**src/rtl/csel_subtractor_seq.sv**
```systemverilog
// Multi-cycle borrow-select subtractor: diff = a - b, BLOCK bits per cycle, LSB chunk first.
// Optional zero flag output enabled by defining CSEL_SUB_ZERO_FLAG_EN.
module csel_subtractor_seq #(
    parameter int WIDTH = 16,
    parameter int BLOCK = 4
) (
    input  logic             clk,
    input  logic             rst,
    input  logic             in_valid,
    output logic             in_ready,
    input  logic [WIDTH-1:0] a,
    input  logic [WIDTH-1:0] b,
    output logic             out_valid,
    input  logic             out_ready,
    output logic [WIDTH-1:0] diff,
    output logic             borrow,
`ifdef CSEL_SUB_ZERO_FLAG_EN
    output logic             overflow,
    output logic             zero
`else
    output logic             overflow
`endif
);

    localparam int N  = WIDTH / BLOCK;
    localparam int CW = $clog2(N + 1);
    localparam int IW = (N > 1) ? $clog2(N) : 1;
    localparam logic [CW-1:0] LAST = CW'(N);

    generate
        if (WIDTH % BLOCK != 0) begin : g_bad_block
            $error("csel_subtractor_seq: WIDTH must be a multiple of BLOCK");
        end
    endgenerate

    typedef enum logic [1:0] {IDLE, BUSY, DONE} state_t;

    state_t           state_reg;
    logic [WIDTH-1:0] a_reg;
    logic [WIDTH-1:0] b_reg;
    logic [CW-1:0]    cnt_reg;
    logic             run_borrow_reg;
    logic [WIDTH-1:0] diff_reg;
    logic             borrow_reg;
    logic             overflow_reg;
    logic             in_ready_reg;
    logic             out_valid_reg;
`ifdef CSEL_SUB_ZERO_FLAG_EN
    logic             nz_reg;
    logic             zero_reg;
`endif

    // Operand chunks as arrays so the active chunk is a simple indexed select.
    logic [BLOCK-1:0] a_chunks [N];
    logic [BLOCK-1:0] b_chunks [N];

    generate
        for (genvar gi = 0; gi < N; gi++) begin : g_chunk
            assign a_chunks[gi] = a_reg[gi*BLOCK +: BLOCK];
            assign b_chunks[gi] = b_reg[gi*BLOCK +: BLOCK];
        end
    endgenerate

    logic [IW-1:0]  idx;
    logic [BLOCK:0] d0_next;
    logic [BLOCK:0] d1_next;
    logic [BLOCK:0] sel_next;

    always_comb begin
        idx      = cnt_reg[IW-1:0];
        d0_next  = {1'b0, a_chunks[idx]} - {1'b0, b_chunks[idx]};
        d1_next  = d0_next - {{BLOCK{1'b0}}, 1'b1};
        sel_next = run_borrow_reg ? d1_next : d0_next;
    end

    // Chunks complete on edges 1..N after accept; the extra edge derives the flags from the full diff.
    always_ff @(posedge clk or posedge rst) begin
        if (rst) begin
            state_reg      <= IDLE;
            a_reg          <= '0;
            b_reg          <= '0;
            cnt_reg        <= '0;
            run_borrow_reg <= 1'b0;
            diff_reg       <= '0;
            borrow_reg     <= 1'b0;
            overflow_reg   <= 1'b0;
            in_ready_reg   <= 1'b1;
            out_valid_reg  <= 1'b0;
`ifdef CSEL_SUB_ZERO_FLAG_EN
            nz_reg         <= 1'b0;
            zero_reg       <= 1'b0;
`endif
        end else begin
            case (state_reg)
                IDLE: begin
                    if (in_valid) begin
                        a_reg          <= a;
                        b_reg          <= b;
                        cnt_reg        <= '0;
                        run_borrow_reg <= 1'b0;
`ifdef CSEL_SUB_ZERO_FLAG_EN
                        nz_reg         <= 1'b0;
`endif
                        in_ready_reg   <= 1'b0;
                        state_reg      <= BUSY;
                    end
                end
                BUSY: begin
                    if (cnt_reg != LAST) begin
                        for (int k = 0; k < N; k++) begin
                            if (idx == IW'(k)) begin
                                diff_reg[k*BLOCK +: BLOCK] <= sel_next[BLOCK-1:0];
                            end
                        end
                        run_borrow_reg <= sel_next[BLOCK];
`ifdef CSEL_SUB_ZERO_FLAG_EN
                        nz_reg         <= nz_reg | (|sel_next[BLOCK-1:0]);
`endif
                        cnt_reg        <= cnt_reg + 1'b1;
                    end else begin
                        borrow_reg    <= run_borrow_reg;
                        overflow_reg  <= (a_reg[WIDTH-1] ^ b_reg[WIDTH-1]) &
                                         (diff_reg[WIDTH-1] ^ a_reg[WIDTH-1]);
`ifdef CSEL_SUB_ZERO_FLAG_EN
                        zero_reg      <= ~nz_reg;
`endif
                        out_valid_reg <= 1'b1;
                        state_reg     <= DONE;
                    end
                end
                DONE: begin
                    if (out_ready) begin
                        out_valid_reg <= 1'b0;
                        in_ready_reg  <= 1'b1;
                        state_reg     <= IDLE;
                    end
                end
                default: begin
                    state_reg     <= IDLE;
                    in_ready_reg  <= 1'b1;
                    out_valid_reg <= 1'b0;
                end
            endcase
        end
    end

    assign in_ready  = in_ready_reg;
    assign out_valid = out_valid_reg;
    assign diff      = diff_reg;
    assign borrow    = borrow_reg;
    assign overflow  = overflow_reg;
`ifdef CSEL_SUB_ZERO_FLAG_EN
    assign zero      = zero_reg;
`endif

endmodule

```
**config.mk**
```make
export PLATFORM = ihp-sg13g2
export DESIGN_NAME = csel_subtractor_seq
export DESIGN_NICKNAME = d
export VERILOG_FILES = /design/src/rtl/csel_subtractor_seq.sv
export SDC_FILE = /design/constraint.sdc
export NUM_CORES = 1
export LEC_CHECK = 0
export ABC_AREA = 1
export BUFFER_PORTS_ARGS = -buffer_cell sg13g2_buf_2
export CELL_PAD_IN_SITES_DETAIL_PLACEMENT = 1
export CELL_PAD_IN_SITES_GLOBAL_PLACEMENT = 2
export CORE_MARGIN = 20
export CORE_UTILIZATION = 40
export DETAILED_ROUTE_END_ITERATION = 12
export GPL_ROUTABILITY_DRIVEN = 1
export PLACE_DENSITY_LB_ADDON = 0.1
export SLEW_MARGIN = 0
export SYNTH_ARGS = -nofsm -noshare
export SYNTH_HDL_FRONTEND = slang
export SYNTH_SLANG_ARGS = --single-unit
```
**constraint.sdc**
```tcl
create_clock -name clk -period 2.4 [get_ports clk]
set_input_delay 0.6 -clock clk [delete_from_list [all_inputs] [get_ports clk]]
set_output_delay 0.6 -clock clk [all_outputs]
set_load 0.05 [all_outputs]
```
After elaboration in Yosys (flattened, before gate mapping)
Index checks and enable logic that the tools add are counted.
Storage, ports and cells
  output and inout bits: 20
  bits of input ports: 36
  register bits after elaboration: 58
  logic and storage cells: 69
Cells by class
  reductions and logical operators: 13
  order comparisons: 1
  muxes and demuxes: 22
  bitwise logic cells: 7
  eq/ne operators: 10
  add/sub/neg operators: 3
Operators with widths (count)
  $reduce_and A3 Y1: 8
  $bmux W4 S2: 2
  $mux W4: 4
  $ne A2 B2 Y1 const B: 4
  $eq A2 B2 Y1 const B: 3
  $mux W2: 3
  $mux W3: 2
  $pmux W1 S3: 2
  $pmux W2 S3: 1
  $pmux W3 S2: 1
  $mux W1: 5
  $mux W5: 1
  $sub A4 B4 Y5: 1
  $sub A5 B1 Y5 const B: 1
  $eq A2 B1 Y1 const B: 2
  $logic_not A2 Y1: 2
  $reduce_and A2 Y1: 2
  $add A3 B1 Y3 const B: 1
  $ge A3 B3 Y1 const B: 1
  $ne A3 B3 Y1 const B: 1
  $not A1 Y1: 3
  $not A2 Y3: 1
  $pmux W1 S2: 1
  $reduce_bool A2 Y1: 1
  2 further kinds: 3

Logic depth before layout (Yosys ltp)
Gate-level depths: netlist (run 1).
  depth in word-level cells: 9
  depth in mapped cells: 17
  depth with buffers taken out: 16

Worst setup path after synthesis (run 1)
Ideal clock, no wire load.
  path type: input port to flip-flop
  start: input in_valid
  end: register b_reg[3]
  stages on the path: 4
  setup time: 122 ps
  data arrival time: 1152 ps
  data required time: 2278 ps
  setup slack: 1126 ps
  path buffers: 2
  cells stage by stage: nand3_1 -> buf_1 -> buf_1 -> mux2_1
Between the ends
  word-level cells in the longest chain between the ends: 1
Ends and longest elaborated chain
  start: declaration: line 9  | input logic in_valid,
  $reduce_and A2 Y1 (no line)
  end signal: assignment: line 81  | b_reg <= '0;
  end signal: assignment: line 98  | b_reg <= b;
  end: declaration: line 40  | logic [WIDTH-1:0] b_reg;
Every way passes these cells.
A chain may end at the register's enable or synchronous reset.

Worst setup path after layout (run 1)
  start: register cnt_reg[1]
  end: register diff_reg[14], in the netlist diff[14]
Between the ends
  word-level cells in the longest chain between the ends: 7
  elaborated cells on any way between the ends: 13
  those cells by class: 2 x add/sub; 2 x eq/ne; 7 x mux; 1 x bitwise; 1 x reduce/logical
Ends and longest elaborated chain
  start: declaration: line 41  | logic [CW-1:0] cnt_reg;
  start signal: assignment: line 119  | cnt_reg <= cnt_reg + 1'b1;
  $not A2 Y3 (implied by the code): line 71  | d0_next = {1'b0, a_chunks[idx]} - {1'b0, b_chunks[idx]};
  $bmux W4 S2: line 71
  $mux W4 (implied by the code) (2 in a row): line 71
  $sub A4 B4 Y5: line 71
  $sub A5 B1 Y5: line 72  | d1_next = d0_next - {{BLOCK{1'b0}}, 1'b1};
  $mux W5: line 73  | sel_next = run_borrow_reg ? d1_next : d0_next;
  end signal: indexed assignment: line 112  | diff_reg[k*BLOCK +: BLOCK] <= sel_next[BLOCK-1:0];
  end: declaration: line 43  | logic [WIDTH-1:0] diff_reg;
Parallel ways exist; a longest one is shown, timed or not. The select of a mux whose other input is x is not followed.

==> summary.md, run 1 <==
For this run, design rule violations remaining after detail routing come to 0. The ratio of cells with drive above 1 in the final layout was 27.5%; the slew at the pin closest to its max-slew limit was 0.456 ns. The number of CTS-inserted buffers came out at 17. The HPWL after detailed placement is 7.57 mm. The clock passes through at most 2 buffers.

The congestion estimate from routability-driven global placement came to 0.507. The tools report the number of rows created at floorplan as 28. The starting utilization of the core area came out at 42.5%. The count of buffer and inverter cells on the critical path was 1; the number of global-route vias before repair was 2303. Critical path's most frequent cell: nand2_2. The tools report the data arrival time of the critical path as 1.93 ns.

In this run the worst path has a maximum fanout of 8. In this run the tightest slew margin relative to its limit is 81.8%. The library cell used most frequently in the layout, excluding fill and tap cells, is dfrbpq_1. The run gives 0.00503 mm2 as the synthesized cell area. The critical path crosses 11 cells after its start point. In this run the worst hold path is classified as flop to flop. In the final design database the tool counted 389 nets. The worst setup path is captured at a flop. The per-cell routed wire length is 27.1 um, and the final design area excluding fillers is 0.00595 mm2. Tracing the worst setup path back leads to its startpoint at cnt_reg[1]. For this run, the slowest stage of the critical path takes 0.25 ns. For the worst-case clock skew, the log shows 0.00561 ns.

The number of standard cells after synthesis was 269; the number of max-cap violations was 0. The number of nets with antenna violations after detailed routing is 0. The H-tree was split into 4 levels.

The post-cts repair resize count is 0. The kind of cell with the highest combined delay along the critical path is simple AND/OR/NAND/NOR gates. The tools report the hold violation count in the final report as 0. After detailed routing, the number of vias per cell comes to 5.55.

Area of the placeable core: 0.0118 mm2. The final reports fail on fanout limit. The critical path is of the flop to flop type. Input and output buffers added on the ports amount to 55. 0 antenna diodes ended up in the layout. The terminus of the critical flop-to-flop path is diff[14]. Dividing the synthesized area by the synthesized cell count gives 18.7 um2. The number of antenna violations at the first check in global routing is 0. Based on the critical path, the design can be clocked at up to 582 MHz. The slowest stage of the critical path belongs to the cell dfrbpq_1.

The length of the first detailed-routing pass in iterations was 4; the count of endpoints failing setup in the final report was 0. The first global-routing pass estimated 15.4 mm of wire. The final route contains 1983 vias. TritonCTS built the clock tree.

The tools report the number of max-fanout violations in the final report as 1. Setup repair after global routing left no endpoint under its margin. For the number of sinks driven by the clock tree, the log shows 58.

When the netlist entered floorplanning its net count stood at 305. Walking the worst path, the cells encountered are buf_1 > nand2_2 > nor2b_1 > nor2_1 > nand2_2 > nand2_1 > nand2_1 > nand2_2 > xnor2_1 > xnor2_1 > mux2_1. The later pin in the worst-skew pair is clocked with a latency of 0.33 ns.

The flip-flop and latch count after synthesis is 58, and the total congestion overflow after global routing is 0. The run gives 0 as the number of setup buffers added after CTS. The tools report the end-of-flow core utilization as 50.3%.

The number of tapcells came out at 0. Final hold analysis gives a worst-case slack of 0.288 ns. The sequential fraction of the synthesis area was 56.5%; the count of warnings emitted by yosys was 1.

The floorplan die height was 152 um; the final max-slew violation count was 0. After the first detailed-routing iteration, the DRC count stood at 112. For the number of top-level design ports, the log shows 56. The number of distinct library cells after synthesis was 21; the cell area reported after detailed placement was 0.00553 mm2. The category of the worst setup path launch point was a flop.

The summed negative setup slack over all endpoints came out at 0 ns. The area growth from synthesis to layout is 18.4%. In the layout the commonest cells are 58 x dfrbpq_1, 57 x buf_2, 44 x nand2_1. The clock period minus worst slack was 1.72 ns. The register-to-register path setup slack is 0.68 ns.

Following the worst setup path forward leads to its endpoint at diff[14]. Entering global routing, the biggest net connects 17 pins. The number of fill cells in the layout is 788, and the count of cells along the worst register-to-register path is 11. The startpoint of the lowest-slack register-to-register path was cnt_reg[1].

The floorplan step defined a die boundary enclosing 0.0231 mm2. The clock tree root driver cell is buf_4. The portion of the clock cycle consumed by the worst path in the final layout was 71.5%. The total wirelength of the detailed-routed design is 9.68 mm, and the floorplan die width is 152 um.

The run gives 0 as the total of hold buffers inserted after clock tree synthesis. The flow ran to the end, but the final reports show violations. The logs give 2.61 ns for the data required time of the worst path and 6.09% for the overall global routing resource usage. Clock-pin slew was measured on the worst setup and hold paths at 0.03 ns.
==> worst min-delay path by stage <==
stage / start / endpoint / cells after the start
after floorplan: b_reg[1] / b_reg[1] / 2
after global placement: out_valid / out_valid / 2
after detailed placement: out_valid / out_valid / 2
after CTS: out_valid / out_valid / 2
after global routing: diff[5] / diff[5] / 2
final: out_valid / out_valid / 2
==> metrics by stage <==
| stage | worst slack (ns) | cells |
|---|---|---|
| 2_1_floorplan | 0.575 | 269 |
| 3_3_place_gp | 0.755 | 334 |
| 3_5_place_dp | 0.708 | 334 |
| 4_1_cts | 0.672 | 357 |
| 5_1_grt | 0.516 | 357 |
| 6_report | 0.683 | 357 |
==> final cells by class <==
type | instances | area [um2] | area share (%)
flip-flops and latches | 58 | 2840 | 47.7
repair buffers | 72 | 626 | 10.5
multi-input cells | 179 | 1900 | 31.9
clock buffers | 17 | 392 | 6.58
clock inverters | 6 | 32.7 | 0.549
inverters | 25 | 165 | 2.77
==> cells by family after synthesis <==
kind of cell,Yosys count,synth area share (%)
buffers and inverters,32,5.81
AND/OR/NAND/NOR,109,18.1
multiplexers,34,12.3
XOR/XNOR,7,2.02
AO/OA/AOI/OAI,29,5.34
flip-flops,58,56.5
==> worst min-delay path: cells and delay by family, from the launching register on <==
family          cells  cell delay (ns)
flops               1             0.18
compound gates      1             0.04
simple gates        1             0.04
==> synth_stat cells (all sizes together) <==
| library cell | count | share of area (%) |
|---|---|---|
| nor2 | 29 | 4.8 |
| nand2 | 55 | 8.7 |
| nand3 | 9 | 1.6 |
| buf | 7 | 2.5 |
| nor2b | 9 | 1.6 |
| o21ai | 13 | 2.3 |
| dfrbpq | 58 | 56 |
| inv | 25 | 3.3 |
| a21oi | 13 | 2.3 |
| mux2 | 34 | 12 |
| a22oi | 3 | 0.65 |
| nand2b | 1 | 0.18 |
| xnor2 | 5 | 1.4 |
| xor2 | 2 | 0.58 |
| nor3 | 5 | 0.90 |
| or2 | 1 | 0.18 |
==> metal layers <==
| layer | share of wire [%] | GRT usage, % | vias to the layer above | routed length, um |
|---|---|---|---|---|
| Metal3 | 46 | 9.91 | 19 | 4440 |
| Metal1 | - | - | 1095 | - |
| Metal2 | 52 | 14.8 | 869 | 5060 |
| Metal5 | 0 | 0 | - | 0 |
| Metal4 | 1.8 | 0.216 | 0 | 179 |
Power of run 1 is left out: the tool's default activity adds up to more than one toggle a clock period on the data nets, which glitch-free logic cannot reach.
==> run 2: changes to the inputs <==
CORE_UTILIZATION = 38   (was 40)
clock period = 1.6 ns   (was 2.4 ns; I/O delays follow)
==> run 2 against run 1 <==
  * The run still ends with fanout limit unresolved
  * Fmax rose by 18%
  * Core utilization shrank 2.1 points
  * Via count rose by 2.2%
  * Highest routed layer unchanged
  * Critical path depth stayed put
  * Flip-flop and latch count stayed put
  * Final cell count grew 2.2%
  * Non-clock buffer count is 8 higher
  * Count of clock-buffer cells in the layout unchanged
  * Design area is 1.7% higher
  * Register-to-register slack got worse by 0.54 ns
==> summary.md, run 2 (same netlist as run 1, synthesis figures left out) <==
The tools report the total congestion overflow after global routing as 0 (unchanged). TritonCTS built the clock tree. The portion of the clock cycle consumed by the worst path in the final layout works out to 91.0% (+19 points).

The maximum clock rate is 687 MHz (+18%). The worst hold path begins at b[10]. The area of the placeable core was 0.0126 mm2 (+6.2%); the global-route wire length before repair was 15.1 mm (-1.8%).

The placer's final routability congestion estimate was 0.498 (-1.8%). The overall global routing resource usage is 5.85% (-0.25 points). The worst setup path startpoint was cnt_reg[0].

The floorplan die width works out to 155 um (+1.9%). The nature of the critical path endpoint was a flop. The number of CTS-inserted buffers is 17 (unchanged). The placed wire-length estimate is 7.82 mm (+3.3%).

The number of tapcells came out at 0 (unchanged). The run finished, with violations left. The layout overhead on the synthesized area works out to 20.4%. For the number of nets with antenna violations after detailed routing, the log shows 0 (unchanged). The number of buffer cells added on primary ports is 55 (unchanged). For the data arrival time of the critical path, the log shows 1.67 ns (-0.26 ns). The number of sinks driven by the clock tree was 58 (unchanged); the number of vias after detailed routing was 2027 (+2.2%). The starting utilization of the core area is 40.0% (-2.5 points), and the die area is 0.0240 mm2 (+3.9%). The type of the worst setup path was flop to flop.

The Metal3 wire length was 4.51 mm (+1.6%). The slew at the pin closest to its max-slew limit works out to 0.263 ns (-0.193 ns). The count of endpoints failing setup in the final report was 0 (unchanged). The logs give 0 (unchanged) for the final max-slew violation count and 397 (+2.1%) for the final layout net count. Highest fanout seen on the critical path: 8 (unchanged). The run gives 9.76 mm (+0.76%) as the total wirelength of the detailed-routed design. The headroom to the max-slew limit is 89.5% (+7.7 points), and the number of max-fanout violations in the final report is 1 (unchanged).

The run gives 24 um (-87%) as the Metal4 layer wire length in the routed design. The longest individual stage delay on the worst path was 0.27 ns (+0.02 ns). The ratio of cells with drive above 1 in the final layout is 28.5% (+1.0 points). The checks that failed: fanout limit.

For the number of fill cells in the layout, the log shows 842 (+6.9%). The hold violation count in the final report was 0 (unchanged). Walking the worst path, the cells encountered are nand2_2 > buf_1 > inv_2 > nand2_1 > o21ai_1 > nor2_2 > xnor2_1 > xnor2_1 > xnor2_1 > buf_2 > mux2_1.

The worst hold slack is 0.248 ns (-0.0402 ns), and the number of rows created at floorplan is 29 (+3.6%). The library cell contributing the largest single delay on the critical path was dfrbpq_2. Leaving out fill and tap cells, the most frequent cell in the layout is buf_2. The number of top-level design ports came out at 56 (unchanged). The critical path's most frequent cell is xnor2_1.

For the number of buffers on the longest clock path, the log shows 2 (unchanged). The latest clock arrival within the worst-skew pair is 0.33 ns (about the same), and the number of DRC violations after detailed routing is 0 (unchanged). The clock transition at the register clock pins on the worst setup and hold paths after CTS was 0.03 ns (about the same). Setup repair after global routing left no endpoint under its margin. The number of design-rule violations left by the first detailed-router iteration is 44 (-61%).

The run gives 0.00782 ns (+0.00222 ns) as the worst-case clock skew. The via density per instance was 5.55 (about the same); the end-of-flow core utilization was 48.2% (-2.1 points). The worst setup path is launched from a flop. The per-cell routed wire length was 26.7 um (-1.4%). The tools report the number of max-cap violations as 0 (unchanged). The logs give 2293 (-0.43%) for the number of global-route vias before repair and 17 (unchanged) for the largest net degree at the start of global routing. The clock period minus worst slack was 1.46 ns (-0.261 ns). Clock tree root driver cell: buf_4. The wire length on Metal2 was 5.22 mm (+3.1%); the floorplan die height was 155 um (+1.9%). For the antenna diode instance count, the log shows 0 (unchanged). Startpoint of the lowest-slack register-to-register path: cnt_reg[0]. The length of the first detailed-routing pass in iterations is 4 (unchanged). The H-tree level count is 4 (unchanged). Grouping stages by cell kind, the critical path spends the most delay in XOR/XNOR gates. The path class of the tightest hold or removal check is input pin to flop. Data required time of the worst path: 1.81 ns (-0.80 ns).

The count of buffer and inverter cells on the critical path was 3 (+2). In the layout the commonest cells are 57 x buf_2, 56 x dfrbpq_1, 44 x nand2_1. The run gives 0 (unchanged) as the number of antenna violations at the first check in global routing.
run 2: cell count changes in the layout (fill, tap and decap cells not counted):
cell,before,now
inv_2,2,3
dfrbpq_2,0,2
dfrbpq_1,58,56
buf_4,1,2
buf_1,15,20
buf_8,16,18
inv_1,27,26
run 2: what timing repair did:
item / in CTS / in global routing
gates resized for setup: 1 / 1
hold endpoints to repair: 0 / 0
endpoints found under the setup margin: 9 / 9
pin swaps: 1 / 3
hold buffers: 0 / 0
setup buffers: 0 / 4
run 2: stage by stage:
stage | instances | setup slack [ns] | area, um2 | setup TNS (ns)
after floorplan | 269 | 0.376 | 5030 | 0
after global placement | 338 | -0.0401 | 5590 | -0.161
after detailed placement | 338 | -0.0666 | 5590 | -0.322
after CTS | 361 | 0.00950 | 6020 | 0
after global routing | 365 | 0.000271 | 6060 | 0
final | 365 | 0.144 | 6060 | 0
run 2: final timing paths:
path,endpoint,slack (ns),cells after the start
min,b_reg[10],0.25,3
max reg2reg,diff[10],0.14,11
max,diff[10],0.14,11
max in group asynchronous,cnt_reg[1],0.89,4
min in group asynchronous,diff[0],0.34,2
min reg2reg,diff[11],0.29,2
run 2: cell type report:
cell class              instances  area (um2)  share of cell area [%]
repair buffers                 80         724                    12.0
inverters                      25         167                    2.76
multi-input cells             179        1900                    31.3
flip-flops and latches         58        2840                    47.0
clock inverters                 6        32.7                   0.539
clock buffers                  17         392                    6.47
run 2: worst register-to-register path, delay by kind of cell, from the launching register on:
kind	cells	stage delay (ns)
AND/OR/NAND/NOR	3	0.22
AO/OA/AOI/OAI	1	0.05
flip-flops	1	0.27
XOR/XNOR	3	0.46
multiplexers	1	0.10
buffers and inverters	3	0.23
run 2: per-layer routing:
layer | vias up | part of all wire [%] | track usage [%]
Metal5 | - | 0 | 0
Metal4 | 0 | 0.25 | 0
Metal3 | 5 | 46 | 9.81
Metal2 | 908 | 53 | 14.1
Metal1 | 1114 | - | -
Power of run 2 is left out for the same reason.
==> run 3: changes to the inputs <==
BUFFER_PORTS_ARGS = default   (was -buffer_cell sg13g2_buf_2)
CORE_UTILIZATION = 42   (was 38)
DONT_BUFFER_PORTS = 1   (was default)
==> run 3 against run 2 <==
  * Largest cell class unchanged
  * Setup slack gained 0.019 ns
  * Fmax grew 1.3%
  * Flip-flop and latch count is the same
  * Via count shrank 10%
  * Count of clock-buffer cells in the layout is the same
  * Final cell count shrank 15%
  * Die area shrank 7.1%
  * The run still ends with fanout limit unresolved
  * Hold slack lost 0.059 ns
  * Clock skew shrank 0.0042 ns
  * Design area shrank 8.2%
  * Sequential share of layout area grew 4.2 points
  * Wire length shrank 5.8%
==> summary.md, run 3 (same netlist as run 1, synthesis figures left out) <==
The number of antenna violations at the first check in global routing was 0 (unchanged); the floorplan die height was 149 um (-3.6%). The run finished, with violations left. The tools report the die area as 0.0223 mm2 (-7.1%). The number of global-route vias before repair came out at 2038 (-11%). The logs give 312 (-15%) for the post-layout instance count excluding filler cells and 4 (unchanged) for the H-tree level count. The tools report the starting utilization of the core area as 43.6% (+3.6 points). The type of the worst setup path was flop to flop.

The cell that appears most often on the critical path is nand2_1. The count of buffer and inverter cells on the critical path works out to 1 (-2). The leading cell type in the layout, fill and taps excluded was dfrbpq_1.

The per-cell routed wire length works out to 29.5 um (+10%). The total congestion overflow after global routing came out at 0 (unchanged). Setup repair after global routing left no endpoint under its margin. The startpoint identified for the worst hold timing path is a[10].

The total of hold buffers inserted after clock tree synthesis was 0 (unchanged). The number of design-rule violations left by the first detailed-router iteration was 35 (-20%); the number of sinks driven by the clock tree was 58 (unchanged). The portion of the clock cycle consumed by the worst path in the final layout was 89.8% (-1.2 points); the number of rows created at floorplan was 28 (-3.4%). TritonCTS built the clock tree. The floorplan die width was 149 um (-3.6%).

The layout overhead on the synthesized area was 10.6%. Ratio of cells with drive above 1 in the final layout: 16.3% (-12 points). For the count of endpoints failing setup in the final report, the log shows 0 (unchanged). The clock tree root driver cell was buf_4. The summed negative setup slack over all endpoints was 0 ns (unchanged); the number of CTS-inserted buffers was 17 (unchanged). The number of instances in the placed design is 286 (-15%). The top cell types in the final layout, fill and taps aside, are 56 x dfrbpq_1, 44 x nand2_1, 34 x mux2_1. The data required time of the worst path is 1.81 ns (about the same), and the data arrival time of the critical path is 1.65 ns (-0.02 ns).

The slew at the pin closest to its max-slew limit is 0.315 ns (+0.0521 ns). The number of tapcells was 0 (unchanged). For the worst-case clock skew, the log shows 0.00362 ns (-0.00420 ns). Largest net degree at the start of global routing: 17 (unchanged). STA classifies the critical path endpoint as a flop.

The number of DRC violations after detailed routing is 0 (unchanged). The placer's final routability congestion estimate is 0.506 (+1.6%). The run gives 2 (unchanged) as the number of buffers on the longest clock path.

The checks that failed: fanout limit. Among cell families on the critical path, the largest total delay comes from simple AND/OR/NAND/NOR gates. The number of top-level design ports is 56 (unchanged), and the number of max-fanout violations in the final report is 1 (unchanged). The clock transition at the register clock pins on the worst setup and hold paths after CTS was 0.03 ns (about the same); the hold violation count in the final report was 0 (unchanged).

The number of nets with antenna violations after detailed routing came out at 0 (unchanged). The longest individual stage delay on the worst path came out at 0.24 ns (-0.03 ns). The clock period minus worst slack was 1.44 ns (-0.0187 ns); the Metal3 wire length was 4.17 mm (-7.6%). The final design area excluding fillers is 0.00556 mm2 (-8.2%). The headroom to the max-slew limit is 87.4% (-2.1 points), and the area of the placeable core is 0.0115 mm2 (-8.3%). For the global-route wire length before repair, the log shows 14.0 mm (-7.4%). The cell area reported after detailed placement is 0.00510 mm2 (-8.7%). The number of buffer cells added on primary ports was 0 (-100%); the placed wire-length estimate was 7.37 mm (-5.6%). For the slack of the critical path, the log shows 0.162 ns (+0.0187 ns). Category of the worst setup path launch point: a flop. The number of fill cells in the layout is 760 (-9.7%), and the antenna diode instance count is 0 (unchanged).

The final max-slew violation count is 0 (unchanged). The via density per instance works out to 5.83 (+4.9%). The library cell contributing the largest single delay on the critical path is dfrbpq_2.

For the latest clock arrival within the worst-skew pair, the log shows 0.33 ns (about the same). The critical path goes through buf_1 > nand3_1 > nand2_1 > nor2_2 > nand2_1 > nand2_1 > nand2_2 > nand2_1 > nand3_1 > nand2_2 > nand2_2 > nand2_2 > nand2_1 > nand2_1. Number of max-cap violations: 0 (unchanged). The highest fanout seen on the critical path is 6 (-2), and the Metal4 layer wire length in the routed design is 34 um (+42%).

Tracing the worst setup path back leads to its startpoint at cnt_reg[0]. The worst slack at placement was 0.0270 ns (+0.0936 ns); the number of vias after detailed routing was 1818 (-10%). Maximum clock rate: 696 MHz (+1.3%).

The tools report the final layout net count as 344 (-13%). The wire length on Metal2 came out at 4.99 mm (-4.4%). The overall global routing resource usage is 6.03% (+0.18 points), and the length of the first detailed-routing pass in iterations is 4 (unchanged). The startpoint identified for the worst register-to-register timing path is cnt_reg[0]. The class of the worst hold path is input pin to flop. The total wirelength of the detailed-routed design is 9.19 mm (-5.8%).
[run 3: cell types whose count changed in the layout (fill, tap and decap cells not counted), sizes merged]
cell and change:
buf -53
[run 3: repair_timing]
action / 4_1_cts / 5_1_grt
resized for setup: 0 / 3
setup buffers: 0 / 3
endpoints found under the setup margin: 0 / 9
[run 3: worst register-to-register path, stage delays in order (launching register included)]
cell and delay (ns):
dfrbpq_2 0.24, buf_1 0.14, nand3_1 0.07, nand2_1 0.08
nor2_2 0.09, nand2_1 0.08, nand2_1 0.05, nand2_2 0.06
nand2_1 0.07, nand3_1 0.15, nand2_2 0.07, nand2_2 0.06
nand2_2 0.06, nand2_1 0.06, nand2_1 0.04
[run 3: cell type report]
cell class              count  area, um2  area share [%]
clock inverters             6       32.7           0.587
clock buffers              17        392            7.05
multi-input cells         179       1900            34.2
inverters                  25        167            3.00
flip-flops and latches     58       2840            51.2
repair buffers             27        221            3.98
[run 3: per-stage QoR]
step / hold WS (ns) / util, %
global route: 0.160 / 48.2
detailed placement: 0.301 / 44.3
global placement: 0.296 / 44.3
finish: 0.189 / 48.2
CTS: 0.171 / 47.9
floorplan: 0.269 / -
[run 3: per-layer routing]
layer / vias to the layer above / share of wire [%] / global-route usage (%)
Metal5: - / 0 / 0
Metal4: 0 / 0.37 / 0
Metal3: 7 / 45 / 9.94
Metal2: 801 / 54 / 14.7
Metal1: 1010 / - / -
[run 3: final timing paths]
path | endpoint | slack (ns) | cells after the start
setup / recovery | diff[15] | 0.16 | 14
hold / removal | a_reg[10] | 0.19 | 2
max in group asynchronous | a_reg[15] | 0.93 | 3
min in group asynchronous | diff[1] | 0.35 | 2
hold reg to reg | a_reg[7] | 0.30 | 2
setup reg to reg | diff[15] | 0.16 | 14
Power of run 3 is left out for the same reason.
